<file path="src/rtl/ps2_keyboard.sv">
// ps2_keyboard: PS/2 keyboard receiver, Set-2 decoder and ASCII translator.
// Synchronizes and filters the raw PS/2 lines, assembles 11-bit frames,
// tracks shift/ctrl/caps lock and holds ascii_key non-zero while a key is down.
// Optional feature macro: PS2_PARITY_CHECK_EN (drop frames with bad parity).
module ps2_keyboard #(
  parameter int FILTER_LEN     = 8,
  parameter int TIMEOUT_CYCLES = 200000
) (
  input  logic       clk,
  input  logic       rst,
  input  logic       ps2_clk,
  input  logic       ps2_data,
  output logic [7:0] ascii_key,
  output logic [7:0] scan_code,
  output logic       byte_valid,
  output logic       frame_err,
  output logic       shift,
  output logic       ctrl,
  output logic       caps_lock
);

  localparam int              FCW       = $clog2(FILTER_LEN + 1);
  localparam logic [FCW-1:0]  FILT_LAST = FCW'(FILTER_LEN - 1);
  localparam logic [31:0]     TO_LAST   = 32'(TIMEOUT_CYCLES - 1);

  typedef enum logic [1:0] {IDLE, DATA, PARITY, STOP} state_t;

  logic           clk_s1, clk_s2, dat_s1, dat_s2;
  logic           filt_clk;
  logic [FCW-1:0] filt_cnt;
  logic           fall;

  state_t         state;
  logic [2:0]     bit_cnt;
  logic [7:0]     shreg;
  logic           par_bit;
  logic [31:0]    to_cnt;
  logic           parity_odd;
  logic           parity_ok;

  logic           ext, brk;
  logic           caps_held;
  logic [8:0]     held_code;
  logic [7:0]     xlat;

  // Two-stage synchronizers for both raw PS/2 lines (idle high).
  always_ff @(posedge clk) begin
    if (rst) begin
      clk_s1 <= 1'b1;
      clk_s2 <= 1'b1;
      dat_s1 <= 1'b1;
      dat_s2 <= 1'b1;
    end else begin
      clk_s1 <= ps2_clk;
      clk_s2 <= clk_s1;
      dat_s1 <= ps2_data;
      dat_s2 <= dat_s1;
    end
  end

  // Glitch filter: level follows only after FILTER_LEN consecutive differing samples.
  always_ff @(posedge clk) begin
    if (rst) begin
      filt_clk <= 1'b1;
      filt_cnt <= '0;
      fall     <= 1'b0;
    end else begin
      fall <= 1'b0;
      if (clk_s2 == filt_clk) begin
        filt_cnt <= '0;
      end else if (filt_cnt == FILT_LAST) begin
        filt_clk <= clk_s2;
        filt_cnt <= '0;
        fall     <= ~clk_s2;
      end else begin
        filt_cnt <= filt_cnt + 1'b1;
      end
    end
  end

  assign parity_odd = ^{shreg, par_bit};
`ifdef PS2_PARITY_CHECK_EN
  assign parity_ok = parity_odd;
`else
  // Parity is still sampled so the frame shape is identical, but it never rejects.
  assign parity_ok = 1'b1 | parity_odd;
`endif

  // Frame assembly FSM with inactivity timeout.
  always_ff @(posedge clk) begin
    if (rst) begin
      state      <= IDLE;
      bit_cnt    <= '0;
      shreg      <= '0;
      par_bit    <= 1'b0;
      to_cnt     <= '0;
      scan_code  <= '0;
      byte_valid <= 1'b0;
      frame_err  <= 1'b0;
    end else begin
      byte_valid <= 1'b0;
      frame_err  <= 1'b0;
      if (state == IDLE || fall)
        to_cnt <= '0;
      else
        to_cnt <= to_cnt + 32'd1;

      if (state != IDLE && !fall && to_cnt == TO_LAST) begin
        state     <= IDLE;
        frame_err <= 1'b1;
      end else begin
        case (state)
          IDLE: begin
            if (fall && !dat_s2) begin
              state   <= DATA;
              bit_cnt <= '0;
            end
          end
          DATA: begin
            if (fall) begin
              shreg   <= {dat_s2, shreg[7:1]};
              bit_cnt <= bit_cnt + 3'd1;
              if (bit_cnt == 3'd7)
                state <= PARITY;
            end
          end
          PARITY: begin
            if (fall) begin
              par_bit <= dat_s2;
              state   <= STOP;
            end
          end
          STOP: begin
            if (fall) begin
              state <= IDLE;
              if (dat_s2 && parity_ok) begin
                scan_code  <= shreg;
                byte_valid <= 1'b1;
              end else begin
                frame_err <= 1'b1;
              end
            end
          end
          default: state <= IDLE;
        endcase
      end
    end
  end

  function automatic logic [7:0] letter_lc(input logic [7:0] c);
    case (c)
      8'h1C: return 8'h61;  8'h32: return 8'h62;  8'h21: return 8'h63;
      8'h23: return 8'h64;  8'h24: return 8'h65;  8'h2B: return 8'h66;
      8'h34: return 8'h67;  8'h33: return 8'h68;  8'h43: return 8'h69;
      8'h3B: return 8'h6A;  8'h42: return 8'h6B;  8'h4B: return 8'h6C;
      8'h3A: return 8'h6D;  8'h31: return 8'h6E;  8'h44: return 8'h6F;
      8'h4D: return 8'h70;  8'h15: return 8'h71;  8'h2D: return 8'h72;
      8'h1B: return 8'h73;  8'h2C: return 8'h74;  8'h3C: return 8'h75;
      8'h2A: return 8'h76;  8'h1D: return 8'h77;  8'h22: return 8'h78;
      8'h35: return 8'h79;  8'h1A: return 8'h7A;
      default: return 8'h00;
    endcase
  endfunction

  function automatic logic [7:0] glyph(input logic [7:0] c, input logic sh);
    case (c)
      8'h16: return sh ? 8'h21 : 8'h31;
      8'h1E: return sh ? 8'h40 : 8'h32;
      8'h26: return sh ? 8'h23 : 8'h33;
      8'h25: return sh ? 8'h24 : 8'h34;
      8'h2E: return sh ? 8'h25 : 8'h35;
      8'h36: return sh ? 8'h5E : 8'h36;
      8'h3D: return sh ? 8'h26 : 8'h37;
      8'h3E: return sh ? 8'h2A : 8'h38;
      8'h46: return sh ? 8'h28 : 8'h39;
      8'h45: return sh ? 8'h29 : 8'h30;
      8'h0E: return sh ? 8'h7E : 8'h60;
      8'h4E: return sh ? 8'h5F : 8'h2D;
      8'h55: return sh ? 8'h2B : 8'h3D;
      8'h54: return sh ? 8'h7B : 8'h5B;
      8'h5B: return sh ? 8'h7D : 8'h5D;
      8'h5D: return sh ? 8'h7C : 8'h5C;
      8'h4C: return sh ? 8'h3A : 8'h3B;
      8'h52: return sh ? 8'h22 : 8'h27;
      8'h41: return sh ? 8'h3C : 8'h2C;
      8'h49: return sh ? 8'h3E : 8'h2E;
      8'h4A: return sh ? 8'h3F : 8'h2F;
      8'h29: return 8'h20;
      8'h5A: return 8'h0D;
      8'h66: return 8'h08;
      8'h0D: return 8'h09;
      8'h76: return 8'h1B;
      default: return 8'h00;
    endcase
  endfunction

  function automatic logic [7:0] ext_glyph(input logic [7:0] c);
    case (c)
      8'h5A: return 8'h0D;
      8'h4A: return 8'h2F;
      8'h75: return 8'h11;
      8'h72: return 8'h12;
      8'h6B: return 8'h13;
      8'h74: return 8'h14;
      default: return 8'h00;
    endcase
  endfunction

  // Translation of the current byte under the current modifier state.
  always_comb begin
    xlat = 8'h00;
    if (ext) begin
      xlat = ext_glyph(scan_code);
    end else if (letter_lc(scan_code) != 8'h00) begin
      if (ctrl)
        xlat = letter_lc(scan_code) - 8'h60;
      else if (shift ^ caps_lock)
        xlat = letter_lc(scan_code) - 8'h20;
      else
        xlat = letter_lc(scan_code);
    end else begin
      xlat = glyph(scan_code, shift);
    end
  end

  // Byte decoder: prefix flags, modifiers, and the held-key level on ascii_key.
  always_ff @(posedge clk) begin
    if (rst) begin
      ascii_key <= '0;
      held_code <= '0;
      shift     <= 1'b0;
      ctrl      <= 1'b0;
      caps_lock <= 1'b0;
      caps_held <= 1'b0;
      ext       <= 1'b0;
      brk       <= 1'b0;
    end else if (byte_valid) begin
      if (scan_code == 8'hE0) begin
        ext <= 1'b1;
      end else if (scan_code == 8'hF0) begin
        brk <= 1'b1;
      end else begin
        ext <= 1'b0;
        brk <= 1'b0;
        if (!ext && (scan_code == 8'h12 || scan_code == 8'h59)) begin
          shift <= ~brk;
        end else if (scan_code == 8'h14) begin
          ctrl <= ~brk;
        end else if (!ext && scan_code == 8'h58) begin
          if (brk) begin
            caps_held <= 1'b0;
          end else begin
            if (!caps_held)
              caps_lock <= ~caps_lock;
            caps_held <= 1'b1;
          end
        end else if (brk) begin
          // Releasing a key other than the most recent one leaves ascii_key alone.
          if ({ext, scan_code} == held_code)
            ascii_key <= 8'h00;
        end else if (xlat != 8'h00) begin
          ascii_key <= xlat;
          held_code <= {ext, scan_code};
        end
      end
    end
  end

endmodule
</file>
<file path="config.mk">
export PLATFORM = ihp-sg13g2
export DESIGN_NAME = ps2_keyboard
export DESIGN_NICKNAME = d
export VERILOG_FILES = /design/src/rtl/ps2_keyboard.sv
export SDC_FILE = /design/constraint.sdc
export NUM_CORES = 1
export LEC_CHECK = 0
export BUFFER_PORTS_ARGS = -buffer_cell sg13g2_buf_2
export CELL_PAD_IN_SITES_DETAIL_PLACEMENT = 1
export CELL_PAD_IN_SITES_GLOBAL_PLACEMENT = 1
export CORE_ASPECT_RATIO = 1.5
export CORE_MARGIN = 22
export CORE_UTILIZATION = 49
export DETAILED_ROUTE_END_ITERATION = 7
export GPL_TIMING_DRIVEN = 0
export PLACE_DENSITY = 0.93
export SETUP_SLACK_MARGIN = 0.2
export SKIP_CTS_REPAIR_TIMING = 1
export SYNTH_ARGS = -nofsm -noshare
export SYNTH_HDL_FRONTEND = slang
export SYNTH_MEMORY_MAX_BITS = 65536
export SYNTH_SLANG_ARGS = --single-unit
</file>
<file path="constraint.sdc">
create_clock -name clk -period 2 [get_ports clk]
set_input_delay 0.1 -clock clk [delete_from_list [all_inputs] [get_ports clk]]
set_output_delay 0.1 -clock clk [all_outputs]
set_load 0.05 [all_outputs]
</file>
==> results.yml, run 1 <==
status:
  status: "finished with violations"
  violations: "max-fanout violations, negative setup slack"
sta:
  drv_fanout: 1
  slew_viol_final: 0
  fin_hold_ws_ns: 0.0353
  finalWorstSetupSlack_ns: -0.175
  relSlewSlack_pct: 85.6
  finalCritPeriodShare_pct: 109
  rsz0062_at_grt: "true"
  setup_viol: 13
  fin_skew_ns: 0.0226
  min_period_ns: 2.17
  worstMarginPinSlew_ns: 0.362
  clock.fmax_ghz: 0.460
  finalHoldViolations: 0
layout:
  diodes: 0
  fin_nets: 982
  area_growth_pct: 32.2
  nFillCells: 1425
  drive_above_1_share_pct: 19.1
  final_area_sq_um: 14300
placed_design:
  gp_congestion: 0.619
  post-place-ws_ns: -0.462
  dp_hpwl_microns: 20300
  placed_cell_area_sq_um: 11900
  portBuffers: 23
yosys:
  synth_comb_area_leader: "simple AND/OR/NAND/NOR gates"
  synth_seq_cells: 94
  ys_seq_area_share_pct: 42.7
  avgSynthCellArea_sq_um: 14.6
  synth_compound_area_share_pct: 12.3
  yosysMostFrequentCell: "dfrbpq_1"
  synth_area_leaders: "dfrbpq_1, nor2_1, nand2_1"
  yosysWarnings: 1
  synth_area_sq_um: 10800
  synth-main-ff-cell: "dfrbpq_1"
  synth_mux_area_share_pct: 1.35
  synthCells: 741
  synth_common_cells: "dfrbpq_1, nor2_1, nand2_1, o21ai_1, a21oi_1"
  post-synth-top-area-cell: "dfrbpq_1"
  ys_types: 37
  synth-xor-area-share_pct: 6.86
  synth_top_area_share_pct: 42.7
  synthSimpleGateAreaFrac_pct: 29.7
die:
  die_x_microns: 165
  die_height_microns: 226
  core_sq_um: 21500
  tap_cells: 0
  pin_count: 25
  placement_rows: 47
  initial_core_util_pct: 50.2
  die_area_sq_um: 37300
power_and_ir_drop:
  power_density_nw_per_um2: 307
  irDropWorstVdd_v: 0.00735
  power_uw: 4390
  switching_power_uw: 636
  p_leak_uw: 0.430
  p_int_uw: 3750
  seqPwrFrac_pct: 57.9
  pwr-share-comb_pct: 1.3
  switching_share_pct: 14.5
  pwr-share-clk_pct: 40.8
clock_tree:
  root_buffer: "buf_8"
  clk_path_buf_depth: 2
  numCtsBuffers: 17
  cts_tree: "built"
  worstSkewPairLatency_ns: 0.31
  cts_sinks: 94
  cts.htree.levels: 4
  path_clk_slew_ns: 0.03
detailed_routing:
  drc: 0
  wl_per_cell_microns: 34.6
  drt_iter0_drc: 663
  firstDrtPassIters: 5
  vias: 6892
  vias_per_cell: 7.05
  drt-total-wl_microns: 33900
  final_antenna_net_count: 0
critical_path:
  crit_required_ns: 2.14
  end_kind: "register"
  cp_max_fo: 8
  cp-start-kind: "register"
  arrival_ns: 2.32
  crit_type: "register to register"
grt:
  grt_pass1_vias: 5881
  antenna_found_initial: 0
  grt_pass1_wl_microns: 40900
  track_usage_pct: 9.78
  grt_max_degree: 17
  grt-ovfl-total: 0
flow_run:
  cap_violations: 0
hold_path:
  hp-class: "input pin to register"
worst paths after layout:
check          startpoint  depth (start not counted)            to  slack [ns]
max          scan_code[4]                         15  held_code[0]       -0.17
max reg2reg  scan_code[4]                         15  held_code[0]       -0.17
min                   rst                          4  ascii_key[1]        0.04
min reg2reg        dat_s1                          1        dat_s2        0.29
metrics by stage:
step / instances / util, % / setup TNS [ns]
final: 978 / 66.4 / -0.982
after CTS: 913 / 59.1 / -8.58
after floorplan: 834 / - / 0
after global routing: 978 / 66.4 / -1.87
after detailed placement: 894 / 55.6 / -7.55
after global placement: 857 / 54.3 / 0
cell families (layout without fill, tap and decap cells):
group           Yosys count  count (layout)
simple gates            366             366
compound gates          134             134
flops                    94              94
buf+inv                  87             231
xor+xnor                 51              51
mux                       8               8
other cells               1              94
metal layers:
layer / share of wire [%] / wire, microns / track usage [%]
Metal2: 54 / 18400 / 27.4
Metal3: 32 / 10700 / 11.7
Metal5: 0.51 / 173 / 0
Metal4: 14 / 4620 / 1.83
final cells by class:
type / instances / area (sq um) / area share, %
timing repair buffer: 125 / 1480 / 10.4
inverter: 32 / 192 / 1.35
tie: 94 / 682 / 4.78
sequential: 94 / 4620 / 32.4
buffer: 55 / 807 / 5.66
clock buffer: 17 / 749 / 5.25
multi-input combinational: 559 / 5730 / 40.1
clock inverter: 2 / 10.9 / 0.0763
power groups by stage:
stage / combinational, uW / clock [uW] / sequential (uW)
after floorplan: 30.6 / 0 / 2560
after global placement: 38.2 / 0 / 2560
after detailed placement: 43.0 / 0 / 2560
after CTS: 43.7 / 1800 / 2540
after global routing: 62.5 / 1880 / 2540
final: 56.4 / 1790 / 2540
worst max-delay path, stage by stage (launching register included):
cell      delay (ns)
dfrbpq_2        0.19
buf_8           0.08
buf_16          0.07
buf_4           0.10
buf_8           0.09
xnor2_1         0.12
nor3_1          0.07
o21ai_1         0.15
and3_1          0.16
nand3b_1        0.16
a221oi_1        0.27
a21oi_2         0.14
buf_8           0.11
buf_16          0.07
nand2b_1        0.11
a21oi_1         0.13
placed cells by master, fill, tap and decap left out, types with 4 or more instances in the layout:
| cell | Yosys | layout |
|---|---|---|
| a22oi_1 | 17 | 17 |
| o21ai_1 | 51 | 51 |
| nand3b_1 | 7 | 7 |
| inv_1 | 31 | 28 |
| and3_1 | 5 | 5 |
| mux2_1 | 8 | 8 |
| nor2b_1 | 13 | 12 |
| buf_2 | 23 | 40 |
| dfrbpq_2 | 0 | 8 |
| nor2_1 | 91 | 83 |
| a221oi_1 | 10 | 10 |
| a21oi_1 | 48 | 41 |
| nand2b_2 | 0 | 5 |
| and2_1 | 12 | 12 |
| and4_1 | 6 | 6 |
| buf_8 | 2 | 39 |
| nor3_2 | 0 | 9 |
| nor4_2 | 1 | 10 |
| xor2_1 | 25 | 25 |
| nor4_1 | 30 | 21 |
| buf_1 | 16 | 80 |
| nand2_1 | 83 | 72 |
| nor3_1 | 26 | 17 |
| nand2b_1 | 33 | 28 |
| buf_16 | 0 | 20 |
| inv_2 | 1 | 4 |
| nand2_2 | 2 | 13 |
| nor2_2 | 1 | 9 |
| nand3_1 | 22 | 22 |
| xnor2_1 | 26 | 26 |
| dfrbpq_1 | 94 | 86 |
| a21oi_2 | 1 | 8 |
| a21o_1 | 7 | 7 |
| or2_1 | 11 | 11 |
| buf_4 | 14 | 16 |
| tiehi | 1 | 94 |
| nand4_1 | 18 | 18 |
flip-flops by register name, indices dropped and copies added (netlist names), 2 cells and up, named ones only:
name	flops
held_code	9
scan_code	8
ascii_key	8
bit_cnt	3
filt_cnt	4
state	2
shreg	8
to_cnt	32
No activity file was read; power rests on OpenSTA's default activity.
==> run 2, diff against run 1 <==
CORE_ASPECT_RATIO = unset   (was 1.5)
==> results.yml, run 2 (synthesis results as in run 1) <==
status:
  status: "finished with violations"
  violations: "max-fanout violations, negative setup slack"
critical_path:
  crit_required_ns: 2.18
  arrival_ns: 2.35
  cp-start-kind: "register"
  crit_type: "register to register"
  cp_max_fo: 8
  end_kind: "register"
  startpoint: "scan_code[4]"
  reg2reg_from: "scan_code[4]"
clock_tree:
  cts.htree.levels: 4
  path_clk_slew_ns: 0.03
  root_buffer: "buf_8"
  worstSkewPairLatency_ns: 0.30
  cts_tree: "built"
  cts_sinks: 94
  clk_path_buf_depth: 2
  numCtsBuffers: 17
layout:
  nFillCells: 1438
  fin_nets: 1002
  final_common_cell: "buf_1"
  drive_above_1_share_pct: 18.2
  reg_top3: "to_cnt x32, held_code x9"
  regMostFlops: "to_cnt"
  utilization_pct: 66.5
  largest_reg_flops: 32
  area_growth_pct: 34.3
  diodes: 0
  stdcell_count: 998
  final_cell_mix: "buf_1, tiehi, dfrbpq_1"
placed_design:
  portBuffers: 23
  place_inst: 894
  gp_congestion: 0.528
  dp_hpwl_microns: 19400
  post-place-ws_ns: -0.386
die:
  die_height_microns: 192
  pin_count: 25
  placement_rows: 39
  tap_cells: 0
  core_sq_um: 21800
  initial_core_util_pct: 49.5
  die_area_sq_um: 37000
  die_x_microns: 192
grt:
  grt_pass1_vias: 5903
  grt_max_degree: 17
  grt_pass1_wl_microns: 40300
  grt-ovfl-total: 0
  antenna_found_initial: 0
  track_usage_pct: 9.54
sta:
  finalWorstSetupSlack_ns: -0.168
  drv_fanout: 1
  slew_viol_final: 0
  finalCritPeriodShare_pct: 108
  relSlewSlack_pct: 84.6
  fin_skew_ns: 0.00521
  clock.fmax_ghz: 0.461
  rsz0062_at_grt: "true"
  worstMarginPinSlew_ns: 0.387
  fin_hold_ws_ns: 0.0607
  setup_viol: 17
  fin_tns_setup_ns: -1.91
  min_period_ns: 2.17
  finalHoldViolations: 0
detailed_routing:
  drt-total-wl_microns: 35500
  final_antenna_net_count: 0
  routed.top_layer: "Metal5"
  dr_wl_metal4_microns: 3990
  wl_per_cell_microns: 35.5
  vias: 6986
  drc: 0
  dr_wl_metal3_microns: 12700
  firstDrtPassIters: 8
  wl_metal2_microns: 18600
  vias_per_cell: 7.00
  drt_iter0_drc: 863
power_and_ir_drop:
  seqPwrFrac_pct: 57.5
  irDropWorstVdd_v: 0.00633
  p_int_uw: 3750
  switching_share_pct: 15.2
  power_density_nw_per_um2: 305
  pwr-share-comb_pct: 1.3
  switching_power_uw: 670
  pwr-share-clk_pct: 41.2
  p_leak_uw: 0.434
hold_path:
  hp-class: "input pin to register"
  hp-start: "rst"
flow_run:
  cap_violations: 0
-- run 2: through the flow --
| stage | cell area [sq um] | total power (uW) |
|---|---|---|
| after floorplan | 11500 | 2590 |
| after global placement | 11700 | 2600 |
| after detailed placement | 11900 | 2610 |
| after CTS | 12700 | 4380 |
| after global routing | 14500 | 4500 |
| final | 14500 | 4420 |
-- run 2: metal layers --
metal	vias to the layer above	track usage, %
Metal1	3034	-
Metal2	3399	26.6
Metal3	528	12.7
Metal4	25	0.698
Metal5	-	0
-- run 2: critical path: stages, from the launching register on --
cell and delay (ns):
dfrbpq_2 0.20, buf_8 0.08, buf_16 0.07, or2_1 0.08, buf_2 0.09, buf_8 0.09
buf_1 0.09, nor4_1 0.06, or3_1 0.17, nor4_2 0.18, nand2b_1 0.11, a221oi_1 0.26
buf_1 0.15, nand3_1 0.09, and2_1 0.11, buf_8 0.09, mux2_1 0.14
-- run 2: power groups by stage --
stage | registers [uW] | logic [uW] | clock network [uW]
after floorplan | 2560 | 30.6 | 0
after global placement | 2560 | 38.7 | 0
after detailed placement | 2560 | 42.3 | 0
after CTS | 2540 | 42.8 | 1800
after global routing | 2540 | 64.9 | 1890
final | 2540 | 58.7 | 1820
-- run 2: path summary, 6_finish.rpt --
path	to	slack [ns]	cells past startpoint
max	ascii_key[7]	-0.17	16
min	ascii_key[1]	0.06	4
max reg2reg	ascii_key[7]	-0.17	16
min reg2reg	dat_s2	0.29	1
-- run 2: area by class of cell --
type                            count  area (sq um)  area share, %
Multi-Input combinational cell    559          5700           39.3
Sequential cell                    94          4620           31.9
Timing Repair Buffer              145          1680           11.6
Buffer                             55           847           5.85
Clock buffer                       17           749           5.17
Tie cell                           94           682           4.71
Inverter                           32           198           1.37
Clock inverter                      2          10.9         0.0752
==> run 3, diff against run 2 <==
CTS_CLUSTER_DIAMETER = 60   (was unset)
GPL_TIMING_DRIVEN = unset   (was 0)
==> results.yml, run 3 (synthesis results as in run 1) <==
status:
  status: "finished with violations"
  violations: "max-fanout violations, negative setup slack"
sta:
  finalCritPeriodShare_pct: 105
  setup_viol: 7
  fin_skew_ns: 0.00987
  drv_fanout: 1
  finalWorstSetupSlack_ns: -0.0945
  slew_viol_final: 0
  rsz0062_at_grt: "true"
  worstMarginPinSlew_ns: 0.419
  relSlewSlack_pct: 83.3
  clock.fmax_ghz: 0.477
  finalHoldViolations: 0
  min_period_ns: 2.09
placed_design:
  placed_cell_area_sq_um: 11600
  portBuffers: 24
  gp_congestion: 0.548
  dp_hpwl_microns: 19000
clock_tree:
  cts_tree: "built"
  root_buffer: "buf_8"
  worstSkewPairLatency_ns: 0.30
  numCtsBuffers: 17
  clk_path_buf_depth: 2
  cts.htree.levels: 4
  path_clk_slew_ns: 0.03
  cts_sinks: 94
critical_path:
  cp_max_fo: 8
  end_kind: "register"
  cp-start-kind: "register"
  crit_required_ns: 2.17
  crit_type: "register to register"
  arrival_ns: 2.26
layout:
  largest_reg_flops: 32
  final_area_sq_um: 13300
  final_cell_mix: "tiehi, buf_1, nor2_1"
  regMostFlops: "to_cnt"
  nFillCells: 1480
  diodes: 0
  fin_nets: 949
  drive_above_1_share_pct: 15.0
  final_common_cell: "tiehi"
  reg_top3: "to_cnt x32, held_code x9"
  area_growth_pct: 23.5
grt:
  track_usage_pct: 9.68
  grt_max_degree: 17
  grt_pass1_wl_microns: 41100
  grt-ovfl-total: 0
  grt_pass1_vias: 5986
  antenna_found_initial: 0
detailed_routing:
  vias: 6902
  final_antenna_net_count: 0
  drt-total-wl_microns: 34300
  drt_iter0_drc: 808
  drc: 0
  vias_per_cell: 7.30
  firstDrtPassIters: 5
  wl_per_cell_microns: 36.2
flow_run:
  cap_violations: 0
die:
  die_height_microns: 192
  die_area_sq_um: 37000
  placement_rows: 39
  initial_core_util_pct: 49.5
  pin_count: 25
  die_x_microns: 192
  tap_cells: 0
  core_sq_um: 21800
power_and_ir_drop:
  irDropWorstVdd_v: 0.00669
  power_density_nw_per_um2: 331
  power_uw: 4420
  p_leak_uw: 0.485
hold_path:
  hp-class: "input pin to register"
==> run 3: path summary, 6_finish.rpt <==
path / startpoint / end / slack [ns] / depth (start not counted)
min reg2reg: clk_s1 / clk_s2 / 0.29 / 1
max: scan_code[3] / held_code[8] / -0.09 / 13
max reg2reg: scan_code[3] / held_code[8] / -0.09 / 13
min: rst / scan_code[1] / 0.07 / 2
==> run 3: critical path, stage by stage, from the launching register on <==
cell and delay (ns):
dfrbpq_2 0.25, buf_4 0.15, nand3b_1 0.19, buf_1 0.14, nand2_1 0.05, nand3_1 0.15, and4_1 0.18, a221oi_1 0.21
a221oi_1 0.12, a21oi_2 0.15, buf_2 0.12, buf_8 0.08, nand2_1 0.09, a21oi_2 0.10
==> run 3: layer usage <==
layer	part of all wire, %	wire, microns	track usage, %	up-vias
Metal3	36	12300	12.7	584
Metal1	-	-	-	2918
Metal4	13	4510	1.02	33
Metal5	0.47	161	0	-
Metal2	50	17300	26.8	3367
==> run 3: cell type report <==
cell class                      instances  area (sq um)  area share (%)
Clock buffer                           17           749            5.62
Sequential cell                        94          4630            34.7
Inverter                               32           189            1.42
Timing Repair Buffer                  147          1440            10.8
Clock inverter                          2          10.9          0.0817
Multi-Input combinational cell        559          5630            42.2
Tie cell                               94           682            5.12
==> run 3: through the flow <==
step | hold slack, ns | worst slack, ns | setup TNS, ns | utilization (%) | instances
4_1_cts | -0.0609 | -0.0380 | -0.131 | 56.9 | 892
3_3_place_gp | 0.265 | 0.0676 | 0 | 53.4 | 873
3_5_place_dp | 0.266 | -0.0105 | -0.0112 | 53.4 | 873
5_1_grt | 0.0722 | -0.207 | -1.58 | 61.1 | 945
6_report | 0.0715 | -0.0945 | -0.438 | 61.1 | 945
2_1_floorplan | 0.205 | 0.204 | 0 | - | 834
==> run 3: power by group <==
part           switching (uW)  total, uW  internal [uW]
logic                    46.4       55.7           9.18
clock network             619       1820           1200
registers                2.04       2540           2540
